==> src/rtl/m6809_reset_seq.sv <==
// Reset and halt sequencer for the 6809 SoC: synchronises the board reset, releases the
// peripheral domains one by one, then the CPU, and runs the BA/BS halt handshake.
module m6809_reset_seq #(
  parameter int NUM_DOMAINS    = 2,
  parameter int HOLD_CYCLES    = 8,
  parameter int STAGGER_CYCLES = 2,
  parameter int SYNC_STAGES    = 2,
  parameter int HALT_TIMEOUT   = 64
) (
  input  logic                   clk,
  input  logic                   reset_b,
  input  logic                   sw_rst_req,
  input  logic                   halt_req,
  input  logic                   cpu_ba,
  input  logic                   cpu_bs,
  output logic [NUM_DOMAINS-1:0] dom_reset_b,
  output logic                   cpu_reset_b,
  output logic                   cpu_halt_b,
  output logic                   halted,
  output logic                   por_done,
  output logic                   halt_err
);

  localparam int FINAL_COUNT = HOLD_CYCLES + NUM_DOMAINS * STAGGER_CYCLES;
  localparam int CW = $clog2(FINAL_COUNT + 1);
  localparam int TW = $clog2(HALT_TIMEOUT + 1);
  localparam logic [CW-1:0] HOLD_C    = CW'(HOLD_CYCLES);
  localparam logic [CW-1:0] FINAL_C   = CW'(FINAL_COUNT);
  localparam logic [TW-1:0] TIMEOUT_C = TW'(HALT_TIMEOUT);

  typedef enum logic [2:0] {
    ST_ASSERT    = 3'd0,
    ST_RELEASE   = 3'd1,
    ST_RUN       = 3'd2,
    ST_HALT_WAIT = 3'd3,
    ST_HALTED    = 3'd4
  } state_t;

  logic [SYNC_STAGES-1:0] sync_r;
  logic                   rst_sync_s;
  state_t                 state_r, state_s;
  logic [CW-1:0]          cnt_r, cnt_s;
  logic [TW-1:0]          tcnt_r, tcnt_s, tinc_s;
  logic [NUM_DOMAINS-1:0] dom_r, dom_s;
  logic                   cpu_rst_r, cpu_rst_s;
  logic                   halt_b_r, halt_b_s;
  logic                   halted_r, halted_s;
  logic                   por_r, por_s;
  logic                   err_r, err_s;
  logic                   ack_s;

  assign rst_sync_s = sync_r[SYNC_STAGES-1];
  assign ack_s      = cpu_ba & cpu_bs;
  assign tinc_s     = (tcnt_r == TIMEOUT_C) ? tcnt_r : tcnt_r + TW'(1);

  // Reset synchroniser: asserts asynchronously, releases after SYNC_STAGES edges
  always_ff @(posedge clk or negedge reset_b) begin
    if (!reset_b) sync_r <= '0;
    else          sync_r <= {sync_r[SYNC_STAGES-2:0], 1'b1};
  end

  // State, counters and registered outputs; held at reset values until rst_sync rises
  always_ff @(posedge clk or negedge reset_b) begin
    if (!reset_b) begin
      state_r <= ST_ASSERT; cnt_r <= '0; tcnt_r <= '0; dom_r <= '0;
      cpu_rst_r <= 1'b0; halt_b_r <= 1'b1; halted_r <= 1'b0; por_r <= 1'b0; err_r <= 1'b0;
    end else if (!rst_sync_s) begin
      state_r <= ST_ASSERT; cnt_r <= '0; tcnt_r <= '0; dom_r <= '0;
      cpu_rst_r <= 1'b0; halt_b_r <= 1'b1; halted_r <= 1'b0; por_r <= 1'b0; err_r <= 1'b0;
    end else begin
      state_r <= state_s; cnt_r <= cnt_s; tcnt_r <= tcnt_s; dom_r <= dom_s;
      cpu_rst_r <= cpu_rst_s; halt_b_r <= halt_b_s; halted_r <= halted_s;
      por_r <= por_s; err_r <= err_s;
    end
  end

  // Next-state and counter logic; software reset only acts once the sequence is done
  always_comb begin
    state_s = state_r;
    cnt_s   = cnt_r;
    tcnt_s  = tcnt_r;
    case (state_r)
      ST_ASSERT: begin
        cnt_s = cnt_r + CW'(1);
        if (cnt_r == HOLD_C) state_s = ST_RELEASE;
        else                 state_s = ST_ASSERT;
      end
      ST_RELEASE: begin
        if (cnt_r == FINAL_C) state_s = ST_RUN;
        else                  cnt_s = cnt_r + CW'(1);
      end
      ST_RUN: begin
        if (sw_rst_req) begin
          state_s = ST_ASSERT; cnt_s = '0;
        end else if (halt_req) begin
          state_s = ST_HALT_WAIT; tcnt_s = '0;
        end else begin
          state_s = ST_RUN;
        end
      end
      ST_HALT_WAIT: begin
        if (sw_rst_req) begin
          state_s = ST_ASSERT; cnt_s = '0;
        end else if (ack_s) begin
          state_s = ST_HALTED;
        end else if (!halt_req) begin
          state_s = ST_RUN;
        end else begin
          tcnt_s = tinc_s;
        end
      end
      ST_HALTED: begin
        if (sw_rst_req) begin
          state_s = ST_ASSERT; cnt_s = '0;
        end else if (!halt_req) begin
          state_s = ST_RUN;
        end else if (!ack_s) begin
          state_s = ST_HALT_WAIT; tcnt_s = '0;
        end else begin
          state_s = ST_HALTED;
        end
      end
      default: begin
        state_s = ST_ASSERT; cnt_s = '0; tcnt_s = '0;
      end
    endcase
  end

  // Next values of the registered outputs
  always_comb begin
    dom_s     = dom_r;
    cpu_rst_s = cpu_rst_r;
    halt_b_s  = halt_b_r;
    halted_s  = halted_r;
    por_s     = por_r;
    err_s     = err_r;
    case (state_r)
      ST_ASSERT: begin
        if (cnt_r == HOLD_C) dom_s[0] = 1'b1;
        else                 dom_s[0] = dom_r[0];
      end
      ST_RELEASE: begin
        for (int k = 0; k < NUM_DOMAINS; k++) begin
          if (cnt_r == CW'(HOLD_CYCLES + k * STAGGER_CYCLES)) dom_s[k] = 1'b1;
          else                                               dom_s[k] = dom_r[k];
        end
        if (cnt_r == FINAL_C) begin
          cpu_rst_s = 1'b1; por_s = 1'b1;
        end else begin
          cpu_rst_s = cpu_rst_r; por_s = por_r;
        end
      end
      ST_RUN: begin
        if (sw_rst_req) begin
          dom_s = '0; cpu_rst_s = 1'b0; halt_b_s = 1'b1; halted_s = 1'b0; por_s = 1'b0; err_s = 1'b0;
        end else if (halt_req) begin
          halt_b_s = 1'b0;
        end else begin
          halt_b_s = 1'b1;
        end
      end
      ST_HALT_WAIT: begin
        if (sw_rst_req) begin
          dom_s = '0; cpu_rst_s = 1'b0; halt_b_s = 1'b1; halted_s = 1'b0; por_s = 1'b0; err_s = 1'b0;
        end else if (ack_s) begin
          halted_s = 1'b1;
        end else if (!halt_req) begin
          halt_b_s = 1'b1;
        end else if (tinc_s == TIMEOUT_C) begin
          err_s = 1'b1;
        end else begin
          err_s = err_r;
        end
      end
      ST_HALTED: begin
        if (sw_rst_req) begin
          dom_s = '0; cpu_rst_s = 1'b0; halt_b_s = 1'b1; halted_s = 1'b0; por_s = 1'b0; err_s = 1'b0;
        end else if (!halt_req) begin
          halt_b_s = 1'b1; halted_s = 1'b0;
        end else if (!ack_s) begin
          halted_s = 1'b0;
        end else begin
          halted_s = 1'b1;
        end
      end
      default: begin
        dom_s = '0; cpu_rst_s = 1'b0; halt_b_s = 1'b1; halted_s = 1'b0; por_s = 1'b0; err_s = 1'b0;
      end
    endcase
  end

  assign dom_reset_b = dom_r;
  assign cpu_reset_b = cpu_rst_r;
  assign cpu_halt_b  = halt_b_r;
  assign halted      = halted_r;
  assign por_done    = por_r;
  assign halt_err    = err_r;

endmodule

==> config.mk <==
export PLATFORM = ihp-sg13g2
export DESIGN_NAME = m6809_reset_seq
export DESIGN_NICKNAME = d
export VERILOG_FILES = /design/src/rtl/m6809_reset_seq.sv
export SDC_FILE = /design/constraint.sdc
export NUM_CORES = 1
export LEC_CHECK = 0
export ABC_AREA = 0
export BUFFER_PORTS_ARGS = -buffer_cell sg13g2_buf_1
export CAP_MARGIN = 10
export CORE_MARGIN = 25
export CORE_UTILIZATION = 35
export CTS_CLUSTER_SIZE = 4
export DETAILED_ROUTE_END_ITERATION = 7
export PLACE_DENSITY = 0.51
export RECOVER_POWER = 50
export SLEW_MARGIN = 20
export SYNTH_ARGS = -nofsm -noshare
export SYNTH_HDL_FRONTEND = slang
export SYNTH_SLANG_ARGS = --single-unit
==> constraint.sdc <==
create_clock -name clk -period 1.3 [get_ports clk]
set_input_delay 0.13 -clock clk [delete_from_list [all_inputs] [get_ports clk]]
set_output_delay 0.13 -clock clk [all_outputs]
set_load 0.05 [all_outputs]
# == After elaboration in Yosys (flattened, before gate mapping) ==
# Cells that the tools add are included.
# word_totals
regBits,22
out_inout_bits,7
word_cells,115
# classes
addsub,2
n_eq_ne,31
n_mux,58
bitwise_logic,1
reduce_logical,13
# ops
op,n
7-bit 2-to-1 mux,10
"3-bit != test, second input constant",14
7-bit one-hot mux with 4 select lines,1
1-bit 2-to-1 mux,25
3-bit 2-to-1 mux,8
"4-bit != test, second input constant",4
3-bit one-hot mux with 5 select lines,1
"7-bit == test, second input constant",2
"4-bit == test, second input constant",3
4-bit 2-to-1 mux,3
4-bit one-hot mux with 3 select lines,1
1-bit one-hot mux with 3 select lines,3
3-bit AND reduction,3
9-bit AND reduction,1
1-bit one-hot mux with 4 select lines,2
2-bit AND reduction,4
"7-bit by 1-bit adder with 7-bit output, second input constant",1
"3-bit by 2-bit == test with 1-bit output, second input constant",2
2-bit 2-to-1 mux,3
"5-bit != test, second input constant",1
5-bit AND reduction,1
"4-bit by 1-bit adder with 4-bit output, second input constant",1
"2-bit != test, second input constant",2
2-bit OR reduction,2
other kinds (7),7

# == Logic depth before layout (Yosys ltp) ==
# Gate-level depths: netlist (run 1).
# depth
word_depth,9
ltp_mapped,7
ltp_nobuf,5

# == Worst setup path before layout (run 1) ==
# OpenSTA, ideal clock, no wires.
# synth_timing
path_kind,register to register
start,reg sync_r[1]
end,reg tcnt_r[2]
setup_time_ns,0.128
arrival_ns,0.908
t_required_ns,1.172
path_slack_ns,0.264
stages_incl_launch_ff,7
n_path_buf,1
cell_sequence,dfrbpq_1 -> nor2b_2 -> nand3_1 -> nor2_2 -> buf_8 -> nand4_1 -> o21ai_1
# synth_via
elab_chain_cells,2
elab_cells_between_ends,11
classes_between,eq/ne (9); mux (1); reduce/logical (1)
# synth_rtl
element,line,rtl
"start, declared",39,logic [SYNC_STAGES-1:0] sync_r;
"start signal, assigned",59,"else sync_r <= {sync_r[SYNC_STAGES-2:0], 1'b1};"
3-bit != test (no line) / 2-bit != test (equally long branches),n/a,
9-bit AND reduction (no line),n/a,
"end signal, assigned",71,state_r <= state_s; cnt_r <= cnt_s; tcnt_r <= tcnt_s; dom_r <= dom_s;
"end, declared",43,"logic [TW-1:0] tcnt_r, tcnt_s, tinc_s;"
# Several ways; a longest one is shown, not always the timed one.
# A chain may end at the register's enable or synchronous reset.

# == Worst setup path after layout (run 1) ==
# Ends and elaborated chain as after synthesis.

==> qor.tcl, run 1 <==
set qor(io_buffer_count) 12
set qor(grt_first_pass_wirelength_um) 6530
set qor(worst_clock_skew_ps) 5.83
set qor(post_cts_setup_buffers) 0
set qor(nature_of_the_critical_path_endpoint) {register}
set qor(worst_ep_arrival_time_ps) 1210
set qor(hpwlAfterDp_um) 3020
set qor(power.density_cell_area_nw_per_um2) 535
set qor(cts_tree) {built}
set qor(ir_worst_vdd_v) 0.00260
set qor(critical_path.startpoint) {sync_r[1]$_DFF_PN0_}
set qor(die_height_um) 130
set qor(final.min_clock_period_ps) 1140
set qor(last_weighted_congestion_value_of_the_routability_driven_placer) 0.447
set qor(number_of_antenna_violations_at_the_first_check_in_global_routing) 0
set qor(dr_total_vias) 1087
set qor(fanout_violations) 0
set qor(nets) 178
set qor(critPathTopFamily) {simple AND/OR/NAND/NOR gates}
set qor(mappedNetlistArea_um2) 2240
set qor(gr-usage-metal3) 0.0491
set qor(maxSlewViolCount) 0
set qor(crit_path_cell_trace) {nor2b_2, nand3_1, nor2_2, buf_2, nand4_1, o21ai_1}
set qor(fp.dieArea_um2) 16900
set qor(worstReg2RegStart) {sync_r[1]$_DFF_PN0_}
set qor(worst_skew_pair.late_latency_ps) 200
set qor(worst_hold_path_type) {in -> reg}
set qor(number_of_clock_sinks) 22
set qor(global_route.usage.metal4) 0.000794
set qor(max-clock-path-buffers) 2
set qor(final_min_period_over_clock_period) 0.879
set qor(io_pins) 13
set qor(overflow) 0
set qor(worstPathRequired_ps) 1360
set qor(rsz_0062_raised_after_global_routing) {no}
set qor(synth.avg_cell_area_um2) 14.8
set qor(firstDrtPassIters) 4
set qor(synth_seq_area_share) 0.481
set qor(fmax_ghz) 0.875
set qor(cp_num_buf_inv) 1
set qor(worst_slew_pin_slew_ps) 252
set qor(setup_tns_ps) 0
set qor(setup_violations) 0
set qor(startpoint_to_endpoint_class_of_the_critical_path) {reg -> reg}
set qor(vias_in_the_first_global_route) 1080
set qor(drv_cap) 0
set qor(routed_wire_length_per_instance_um) 22.9
set qor(synth_fp_nets) 157
set qor(netlist_top_cells_area) {sg13g2_dfrbpq_1, sg13g2_o21ai_1, sg13g2_a21oi_1, sg13g2_nand2_1, sg13g2_nand3_1}
set qor(cts-hold-fix-buffers) 0
set qor(synth_seq_cells) 22
set qor(p_leak_nw) 229
set qor(worst_path_largest_cell_delay_ps) 220
set qor(viasPerCell) 6.32
set qor(grt_max_degree) 9
set qor(outcome) {complete, no violations}
set qor(hold_violations) 0
set qor(cell_type_with_the_largest_total_area_after_synthesis) {sg13g2_dfrbpq_1}
set qor(die_width_um) 130
set qor(cts_buffers) 5
set qor(synthToLayoutAreaGrowth_pct) 7.21
set qor(layout-drive-gt1-share) 0.0640
set qor(syn_inst) 151
set qor(cts-root-buf) {sg13g2_buf_4}
set qor(drc_errors) 0
set qor(path_max_fanout) 8
set qor(drtAntennaViolNets) 0
set qor(clk_pin_slew_ps) 50
set qor(yosys_cell_types) 25
set qor(critical_path.slowest_cell) {sg13g2_dfrbpq_1}
set qor(start_util) 0.374
set qor(clock_h_tree_levels) 2
set qor(drt-total-wl_um) 3930
set qor(synth-warning-count) 1
set qor(drtIter0Drc) 136
set qor(use_metal2) 0.0907
set qor(critical_path_start_type) {register}
set qor(n_antenna_cell) 0
set qor(worst_slew_margin_rel) 0.899
set qor(busiest_layer) {Metal2}
set qor(hold_slack_ps) 169
set qor(tap-cell-count) 0
set qor(hp-start) {cpu_bs}
set qor(placement_rows) 20
set qor(synth_top_area_share) 0.481
set qor(grt.total_usage) 0.0339
set qor(core_um2) 5990
cell type report:
type / instances / area [um^2]
multi-input combinational: 112 / 1030
sequential: 22 / 1080
fill: 391 / 3590
clock inverter: 2 / 10.9
tie: 1 / 7.26
inverter: 10 / 54.4
clock buffer: 5 / 72.6
timing repair buffer: 20 / 149
path summary, 6_finish.rpt:
path | end | slack [ps] | cells after the start
worst max-delay path | tcnt_r[2]$_DFFE_PN0P_ | 160 | 6
worst min-delay path | state_r[2]$_DFFE_PN0P_ | 170 | 3
worst max register to register | tcnt_r[2]$_DFFE_PN0P_ | 160 | 6
worst min register to register | sync_r[1]$_DFF_PN0_ | 200 | 0
max in group asynchronous | cnt_r[1]$_DFFE_PN0P_ | 720 | 2
min in group asynchronous | tcnt_r[3]$_DFFE_PN0P_ | 260 | 1
kinds of logic (layout without fill, tap and decap cells):
group	count (synthesis)	count (layout)	share of synthesized area
buf+inv	16	37	0.0559
simple gates	64	64	0.253
xor+xnor	1	1	0.00648
other cells	1	1	0.00324
compound gates	46	46	0.192
flops	22	22	0.481
mux	1	1	0.00810
sequential cells by signal (all words and copies together) (netlist names):
register and flops:
cpu_halt_b 1, dom_reset_b 2, sync_r 2, cnt_r 4
halted 1, tcnt_r 7, por_done 1, state_r 3
halt_err 1
repair_timing:
| action | 4_1_cts | 5_1_grt |
|---|---|---|
| setup endpoints to repair | 0 | 2 |
| resized for setup | 0 | 1 |
| endpoints found under the hold margin | 0 | 0 |
synthesized netlist by cell type, drive strengths merged:
| cell type | instances |
|---|---|
| and2 | 4 |
| mux2 | 1 |
| a21oi | 18 |
| buf | 6 |
| and3 | 2 |
| nor4 | 1 |
| o21ai | 22 |
| tiehi | 1 |
| inv | 10 |
| nand4 | 5 |
| a22oi | 5 |
| dfrbpq | 22 |
| a21o | 1 |
| nor2b | 5 |
| nor2 | 11 |
| nand2 | 15 |
| nor3 | 7 |
| xor2 | 1 |
| nand2b | 6 |
| nand3 | 8 |
worst register-to-register path, stage by stage (launching register included):
cell and delay [ps]:
sg13g2_dfrbpq_1 220, sg13g2_nor2b_2 180, sg13g2_nand3_1 140, sg13g2_nor2_2 130, sg13g2_buf_2 150, sg13g2_nand4_1 130, sg13g2_o21ai_1 60
cell usage in the layout (no fill, tap or decap):
master,Yosys,final
sg13g2_nor2_1,10,10
sg13g2_tiehi,1,1
sg13g2_o21ai_1,22,22
sg13g2_a22oi_1,5,5
sg13g2_buf_1,2,18
sg13g2_nor2b_2,3,3
sg13g2_a21oi_1,18,18
sg13g2_nor3_1,7,7
sg13g2_nor4_1,1,1
sg13g2_buf_2,2,2
sg13g2_inv_1,10,12
sg13g2_nor2_2,1,1
sg13g2_nand4_1,5,5
sg13g2_a21o_1,1,1
sg13g2_buf_4,1,5
sg13g2_nand2b_1,6,6
sg13g2_nor2b_1,2,2
sg13g2_nand3_1,8,8
sg13g2_dfrbpq_1,22,22
sg13g2_xor2_1,1,1
sg13g2_nand2_1,15,15
sg13g2_and2_1,4,4
sg13g2_and3_1,2,2
sg13g2_mux2_1,1,1
metal layers:
metal,wire (um),vias up
Metal1,-,583
Metal2,2290,478
Metal3,1510,26
Metal4,130,0
Metal5,0,-
stage by stage:
step           cell area [um^2]  total power [mW]  setup WS (ps)   util  instances
4_1_cts                    2400              1.30            104  0.401        172
6_report                   2400              1.28            157  0.401        172
3_5_place_dp               2320             0.998            123  0.387        165
5_1_grt                    2400              1.33           46.9  0.401        172
2_1_floorplan              2240             0.972            264      -        151
3_3_place_gp               2320             0.998            138  0.387        165
where the power goes:
part | switching [mW] | internal, mW
registers | 0.00919 | 0.923
clock network | 0.150 | 0.146
logic | 0.0369 | 0.0169
Note: power is estimated with default switching activity, not from simulation.
==> run 2, diff against run 1 <==
--- a/config.mk
+++ b/config.mk
@@ -6,11 +6,10 @@
 export NUM_CORES = 1
 export LEC_CHECK = 0
 export ABC_AREA = 0
-export BUFFER_PORTS_ARGS = -buffer_cell sg13g2_buf_1
+export BUFFER_PORTS_ARGS = -buffer_cell sg13g2_buf_2
 export CAP_MARGIN = 10
 export CORE_MARGIN = 25
 export CORE_UTILIZATION = 35
-export CTS_CLUSTER_SIZE = 4
 export DETAILED_ROUTE_END_ITERATION = 7
 export PLACE_DENSITY = 0.51
 export RECOVER_POWER = 50
@@ -18,3 +17,4 @@
 export SYNTH_ARGS = -nofsm -noshare
 export SYNTH_HDL_FRONTEND = slang
 export SYNTH_SLANG_ARGS = --single-unit
+export TNS_END_PERCENT = 10
==> run 2 against run 1 <==
  * Wire length is 6.2% higher
  * Total power is 0.44% higher
  * Worst hold slack is essentially flat
  * Core utilization up 0.48 points
  * Largest cell class unchanged
  * Highest routed layer unchanged
==> qor.tcl, run 2 (synthesized netlist as in run 1, its figures left out) <==
set qor(outcome) {complete, no violations}
set qor(critical_path.slowest_cell) {sg13g2_dfrbpq_1}
set qor(drv_cap) 0
set qor(rsz_0062_raised_after_global_routing) {no}
set qor(final_design_area_no_fill_um2) 2430
set qor(max-clock-path-buffers) 2
set qor(last_weighted_congestion_value_of_the_routability_driven_placer) 0.444
set qor(top_regs) {tcnt_r: 7 flops, cnt_r: 4 flops, state_r: 3 flops}
set qor(drtIter0Drc) 119
set qor(ir_worst_vdd_v) 0.00408
set qor(critPathTopFamily) {simple AND/OR/NAND/NOR gates}
set qor(crit_path_cell_trace) {nor2b_2, nand3_1, nor2_2, buf_2, nand4_1, o21ai_1}
set qor(drt-total-wl_um) 4170
set qor(maxSlewViolCount) 0
set qor(io_pins) 13
set qor(cts_buffers) 5
set qor(setup_tns_ps) 0
set qor(synthToLayoutAreaGrowth_pct) 8.51
set qor(finalPower_mw) 1.29
set qor(worst_skew_pair.late_latency_ps) 190
set qor(cts_resized) 0
set qor(io_buffer_count) 12
set qor(final.min_clock_period_ps) 1170
set qor(power.density_cell_area_nw_per_um2) 530
set qor(power_frac_seq) 0.723
set qor(cts-hold-fix-buffers) 0
set qor(drc_errors) 0
set qor(detailroute.wirelength.metal3_um) 1750
set qor(overflow) 0
set qor(cts-root-buf) {sg13g2_buf_4}
set qor(clock_h_tree_levels) 2
set qor(viasPerCell) 6.49
set qor(fmax_ghz) 0.858
set qor(core_um2) 5990
set qor(grt_first_pass_wirelength_um) 6940
set qor(post-route-util) 0.406
set qor(start_util) 0.374
set qor(power.switching_fraction) 0.155
set qor(number_of_antenna_violations_at_the_first_check_in_global_routing) 0
set qor(worstPathRequired_ps) 1360
set qor(clkPwrFrac) 0.232
set qor(p_leak_nw) 229
set qor(critical_path_start_type) {register}
set qor(setup_violations) 0
set qor(layout.filler_cells) 393
set qor(path_max_fanout) 7
set qor(worst_ep_arrival_time_ps) 1230
set qor(detailroute.wirelength.metal4_um) 178
set qor(fanout_violations) 0
set qor(grt_max_degree) 9
set qor(die_height_um) 130
set qor(hold_violations) 0
set qor(worst_slew_pin_slew_ps) 267
set qor(dr_total_vias) 1130
set qor(tap-cell-count) 0
set qor(firstDrtPassIters) 4
set qor(power.net_switching_mw) 0.200
set qor(final_min_period_over_clock_period) 0.896
set qor(nets) 180
set qor(worst_clock_skew_ps) 1.19
set qor(layout-drive-gt1-share) 0.109
set qor(largest_reg_flops) 7
set qor(grt.total_usage) 0.0359
set qor(hpwlAfterDp_um) 3120
set qor(post_dp_cell_area_um2) 2350
set qor(placement_rows) 20
set qor(startpoint_to_endpoint_class_of_the_critical_path) {reg -> reg}
set qor(post_cts_setup_buffers) 0
set qor(power_frac_comb) 0.044
set qor(worst_hold_path_type) {in -> reg}
set qor(layout.cells.most_common_list) {sg13g2_o21ai_1, sg13g2_dfrbpq_1, sg13g2_a21oi_1, sg13g2_nand2_1}
set qor(largest-register) {tcnt_r}
set qor(routedLengthmetal2_um) 2240
set qor(fp.dieArea_um2) 16900
set qor(die_width_um) 130
set qor(nature_of_the_critical_path_endpoint) {register}
set qor(n_antenna_cell) 0
set qor(vias_in_the_first_global_route) 1154
set qor(clk_pin_slew_ps) 40
set qor(routed_wire_length_per_instance_um) 24.0
set qor(power_report.internal_total_mw) 1.09
set qor(cp_num_buf_inv) 1
set qor(number_of_clock_sinks) 22
set qor(worst_slew_margin_rel) 0.893
set qor(drtAntennaViolNets) 0
set qor(worst_path_largest_cell_delay_ps) 230
set qor(cts_tree) {built}
run 2: changes by cell type in the layout (fill, tap and decap cells not counted):
cell	delta
sg13g2_buf_2	+8
sg13g2_buf_1	-6
run 2: power by group through the flow:
stage / registers (mW) / logic [mW] / clock network [mW]
2_1_floorplan: 0.942 / 0.0298 / 0
3_3_place_gp: 0.943 / 0.0570 / 0
3_5_place_dp: 0.944 / 0.0573 / 0
4_1_cts: 0.932 / 0.0581 / 0.308
5_1_grt: 0.932 / 0.0642 / 0.341
6_report: 0.932 / 0.0571 / 0.299
run 2: metal layers:
layer   GRT usage  part of all wire
Metal3     0.0565              0.42
Metal4    0.00106             0.043
Metal5          0                 0
Metal2     0.0897              0.54
run 2: worst paths after layout:
| kind | depth (start not counted) | slack (ps) | from | endpoint |
|---|---|---|---|---|
| max in group asynchronous | 2 | 700 | reset_b | tcnt_r[0]$_DFFE_PN0P_ |
| setup / recovery | 6 | 130 | sync_r[1]$_DFF_PN0_ | tcnt_r[4]$_DFFE_PN0P_ |
| hold reg to reg | 0 | 200 | sync_r[0]$_DFF_PN0_ | sync_r[1]$_DFF_PN0_ |
| setup reg to reg | 6 | 130 | sync_r[1]$_DFF_PN0_ | tcnt_r[4]$_DFFE_PN0P_ |
| hold / removal | 3 | 170 | cpu_ba | state_r[2]$_DFFE_PN0P_ |
| min in group asynchronous | 1 | 270 | reset_b | dom_reset_b[0]$_DFFE_PN0P_ |
run 2: area by class of cell:
| class | instances | area (um^2) | share of cell area |
|---|---|---|---|
| repair buffers | 22 | 178 | 0.0732 |
| inverters | 10 | 54.4 | 0.0224 |
| clock inverters | 2 | 10.9 | 0.00448 |
| flip-flops and latches | 22 | 1080 | 0.444 |
| tie cells | 1 | 7.26 | 0.00299 |
| clock buffers | 5 | 72.6 | 0.0299 |
| multi-input cells | 112 | 1030 | 0.423 |
run 2: through the flow:
step           hold WS [ps]  setup WS [ps]  cells
3_3_place_gp            184            202    167
4_1_cts                 156            139    174
2_1_floorplan           184            264    151
6_report                169            135    174
3_5_place_dp            184            167    167
5_1_grt                 175           11.9    174
run 2: worst min-delay path, stage by stage:
cell	delay [ps]
sg13g2_buf_2	70
sg13g2_nand2_1	70
sg13g2_a21oi_1	50
==> run 3, diff against run 2 <==
--- a/config.mk
+++ b/config.mk
@@ -7,11 +7,13 @@
 export LEC_CHECK = 0
 export ABC_AREA = 0
 export BUFFER_PORTS_ARGS = -buffer_cell sg13g2_buf_2
-export CAP_MARGIN = 10
+export CAP_MARGIN = 20
+export CELL_PAD_IN_SITES_DETAIL_PLACEMENT = 1
+export CELL_PAD_IN_SITES_GLOBAL_PLACEMENT = 2
 export CORE_MARGIN = 25
 export CORE_UTILIZATION = 35
 export DETAILED_ROUTE_END_ITERATION = 7
-export PLACE_DENSITY = 0.51
+export PLACE_DENSITY = 0.73
 export RECOVER_POWER = 50
 export SLEW_MARGIN = 20
 export SYNTH_ARGS = -nofsm -noshare
==> run 3 against run 2 <==
  * Count of clock-buffer cells in the layout did not move
  * Flip-flop and latch count did not move
  * Die area did not move
  * Fmax rose by 1.5%
  * First-iteration DRC count fell by 38%
  * Largest cell class unchanged
  * Largest power group unchanged
==> qor.tcl, run 3 (synthesized netlist as in run 1, its figures left out) <==
set qor(ir_worst_vdd_v) 0.00273
set qor(outcome) {complete, no violations}
set qor(fp.dieArea_um2) 16900
set qor(hpwlAfterDp_um) 3380
set qor(tap-cell-count) 0
set qor(drc_errors) 0
set qor(cts-root-buf) {sg13g2_buf_4}
set qor(grt.total_usage) 0.0364
set qor(cts_tree) {built}
set qor(startpoint_to_endpoint_class_of_the_critical_path) {reg -> reg}
set qor(worst_slew_pin_slew_ps) 314
set qor(fanout_violations) 0
set qor(final.min_clock_period_ps) 1150
set qor(worst_slew_margin_rel) 0.875
set qor(firstDrtPassIters) 4
set qor(grt_max_degree) 9
set qor(worst_skew_pair.late_latency_ps) 190
set qor(drtAntennaViolNets) 0
set qor(p_leak_nw) 209
set qor(largest-register) {tcnt_r}
set qor(critical_path_start_type) {register}
set qor(last_weighted_congestion_value_of_the_routability_driven_placer) 0.452
set qor(number_of_antenna_violations_at_the_first_check_in_global_routing) 0
set qor(hold_violations) 0
set qor(io_pins) 13
set qor(layout.cells.most_common_list) {sg13g2_o21ai_1, sg13g2_dfrbpq_1, sg13g2_a21oi_1, sg13g2_nand2_1, sg13g2_buf_1}
set qor(core_um2) 5990
set qor(die_width_um) 130
set qor(routed_wire_length_per_instance_um) 25.0
set qor(worst_clock_skew_ps) 5.90
set qor(power.density_cell_area_nw_per_um2) 531
set qor(setup_violations) 0
set qor(largest_reg_flops) 7
set qor(rsz_0062_raised_after_global_routing) {no}
set qor(final_min_period_over_clock_period) 0.883
set qor(postLayoutSetupSlackWorst_ps) 152
set qor(dr_total_vias) 1105
set qor(nature_of_the_critical_path_endpoint) {register}
set qor(cts_buffers) 5
set qor(number_of_clock_sinks) 22
set qor(top_regs) {tcnt_r: 7 flops, cnt_r: 4 flops, state_r: 3 flops}
set qor(drv_cap) 0
set qor(io_buffer_count) 12
set qor(setup_tns_ps) 0
set qor(cts-hold-fix-buffers) 0
set qor(fmax_ghz) 0.871
set qor(placement_rows) 20
set qor(post-place-ws_ps) 109
set qor(grt_first_pass_wirelength_um) 7150
set qor(vias_in_the_first_global_route) 1133
set qor(nets) 181
set qor(die_height_um) 130
set qor(maxSlewViolCount) 0
set qor(clk_pin_slew_ps) 50
set qor(path_max_fanout) 8
set qor(max-clock-path-buffers) 2
set qor(synthToLayoutAreaGrowth_pct) 8.83
set qor(start_util) 0.374
set qor(worst_ep_arrival_time_ps) 1220
set qor(overflow) 0
set qor(viasPerCell) 6.31
set qor(layout-drive-gt1-share) 0.109
set qor(drt-total-wl_um) 4380
set qor(drtIter0Drc) 74
set qor(worstPathRequired_ps) 1370
set qor(worst_hold_path_type) {in -> reg}
set qor(n_antenna_cell) 0
set qor(clock_h_tree_levels) 2
==> run 3: metrics by stage <==
step | instance area, um^2 | utilization | power, mW | instances | hold WS (ps)
2_1_floorplan | 2240 | - | 0.972 | 151 | 184
3_3_place_gp | 2360 | 0.394 | 1.00 | 168 | 191
3_5_place_dp | 2360 | 0.394 | 1.00 | 168 | 186
4_1_cts | 2440 | 0.408 | 1.31 | 175 | 159
5_1_grt | 2440 | 0.407 | 1.34 | 175 | 186
6_report | 2440 | 0.407 | 1.29 | 175 | 186
==> run 3: area by class of cell <==
class / count / area [um^2]
Timing Repair Buffer: 23 / 185
Inverter: 10 / 54.4
Sequential cell: 22 / 1080
Clock inverter: 2 / 10.9
Fill cell: 456 / 3550
Clock buffer: 5 / 72.6
Tie cell: 1 / 7.26
Multi-Input combinational cell: 112 / 1030
==> run 3: worst max-delay path, stage by stage (launching register included) <==
cell	delay (ps)
sg13g2_dfrbpq_1	220
sg13g2_nor2b_2	180
sg13g2_nand3_1	150
sg13g2_nor2_2	140
sg13g2_buf_2	160
sg13g2_a21oi_1	80
sg13g2_o21ai_1	100
==> run 3: path summary, 6_finish.rpt <==
path                                startpoint                     end  slack (ps)  cells past startpoint
max                        sync_r[1]$_DFF_PN0_   tcnt_r[6]$_DFFE_PN0P_         150                      6
min                                     cpu_ba  state_r[2]$_DFFE_PN0P_         190                      3
max reg2reg                sync_r[1]$_DFF_PN0_   tcnt_r[6]$_DFFE_PN0P_         150                      6
min reg2reg                sync_r[0]$_DFF_PN0_     sync_r[1]$_DFF_PN0_         200                      0
max in group asynchronous              reset_b    cnt_r[0]$_DFFE_PN0P_         670                      3
min in group asynchronous              reset_b   tcnt_r[6]$_DFFE_PN0P_         220                      1
==> run 3: per-layer routing <==
layer   vias up  GRT usage  routed length (um)
Metal1      587          -                   -
Metal2      506     0.0905                2420
Metal5        -          0                   9
Metal4        2          0                  15
Metal3       10     0.0588                1930
==> run 3: power breakdown <==
group,switching [mW],internal [mW]
Sequential,0.00926,0.923
Clock,0.159,0.147
Combinational,0.0380,0.0189
==> run 3: repair_timing <==
action,4_1_cts,5_1_grt
resized for setup,0,1
setup endpoints to repair,0,4
setup buffers,0,0
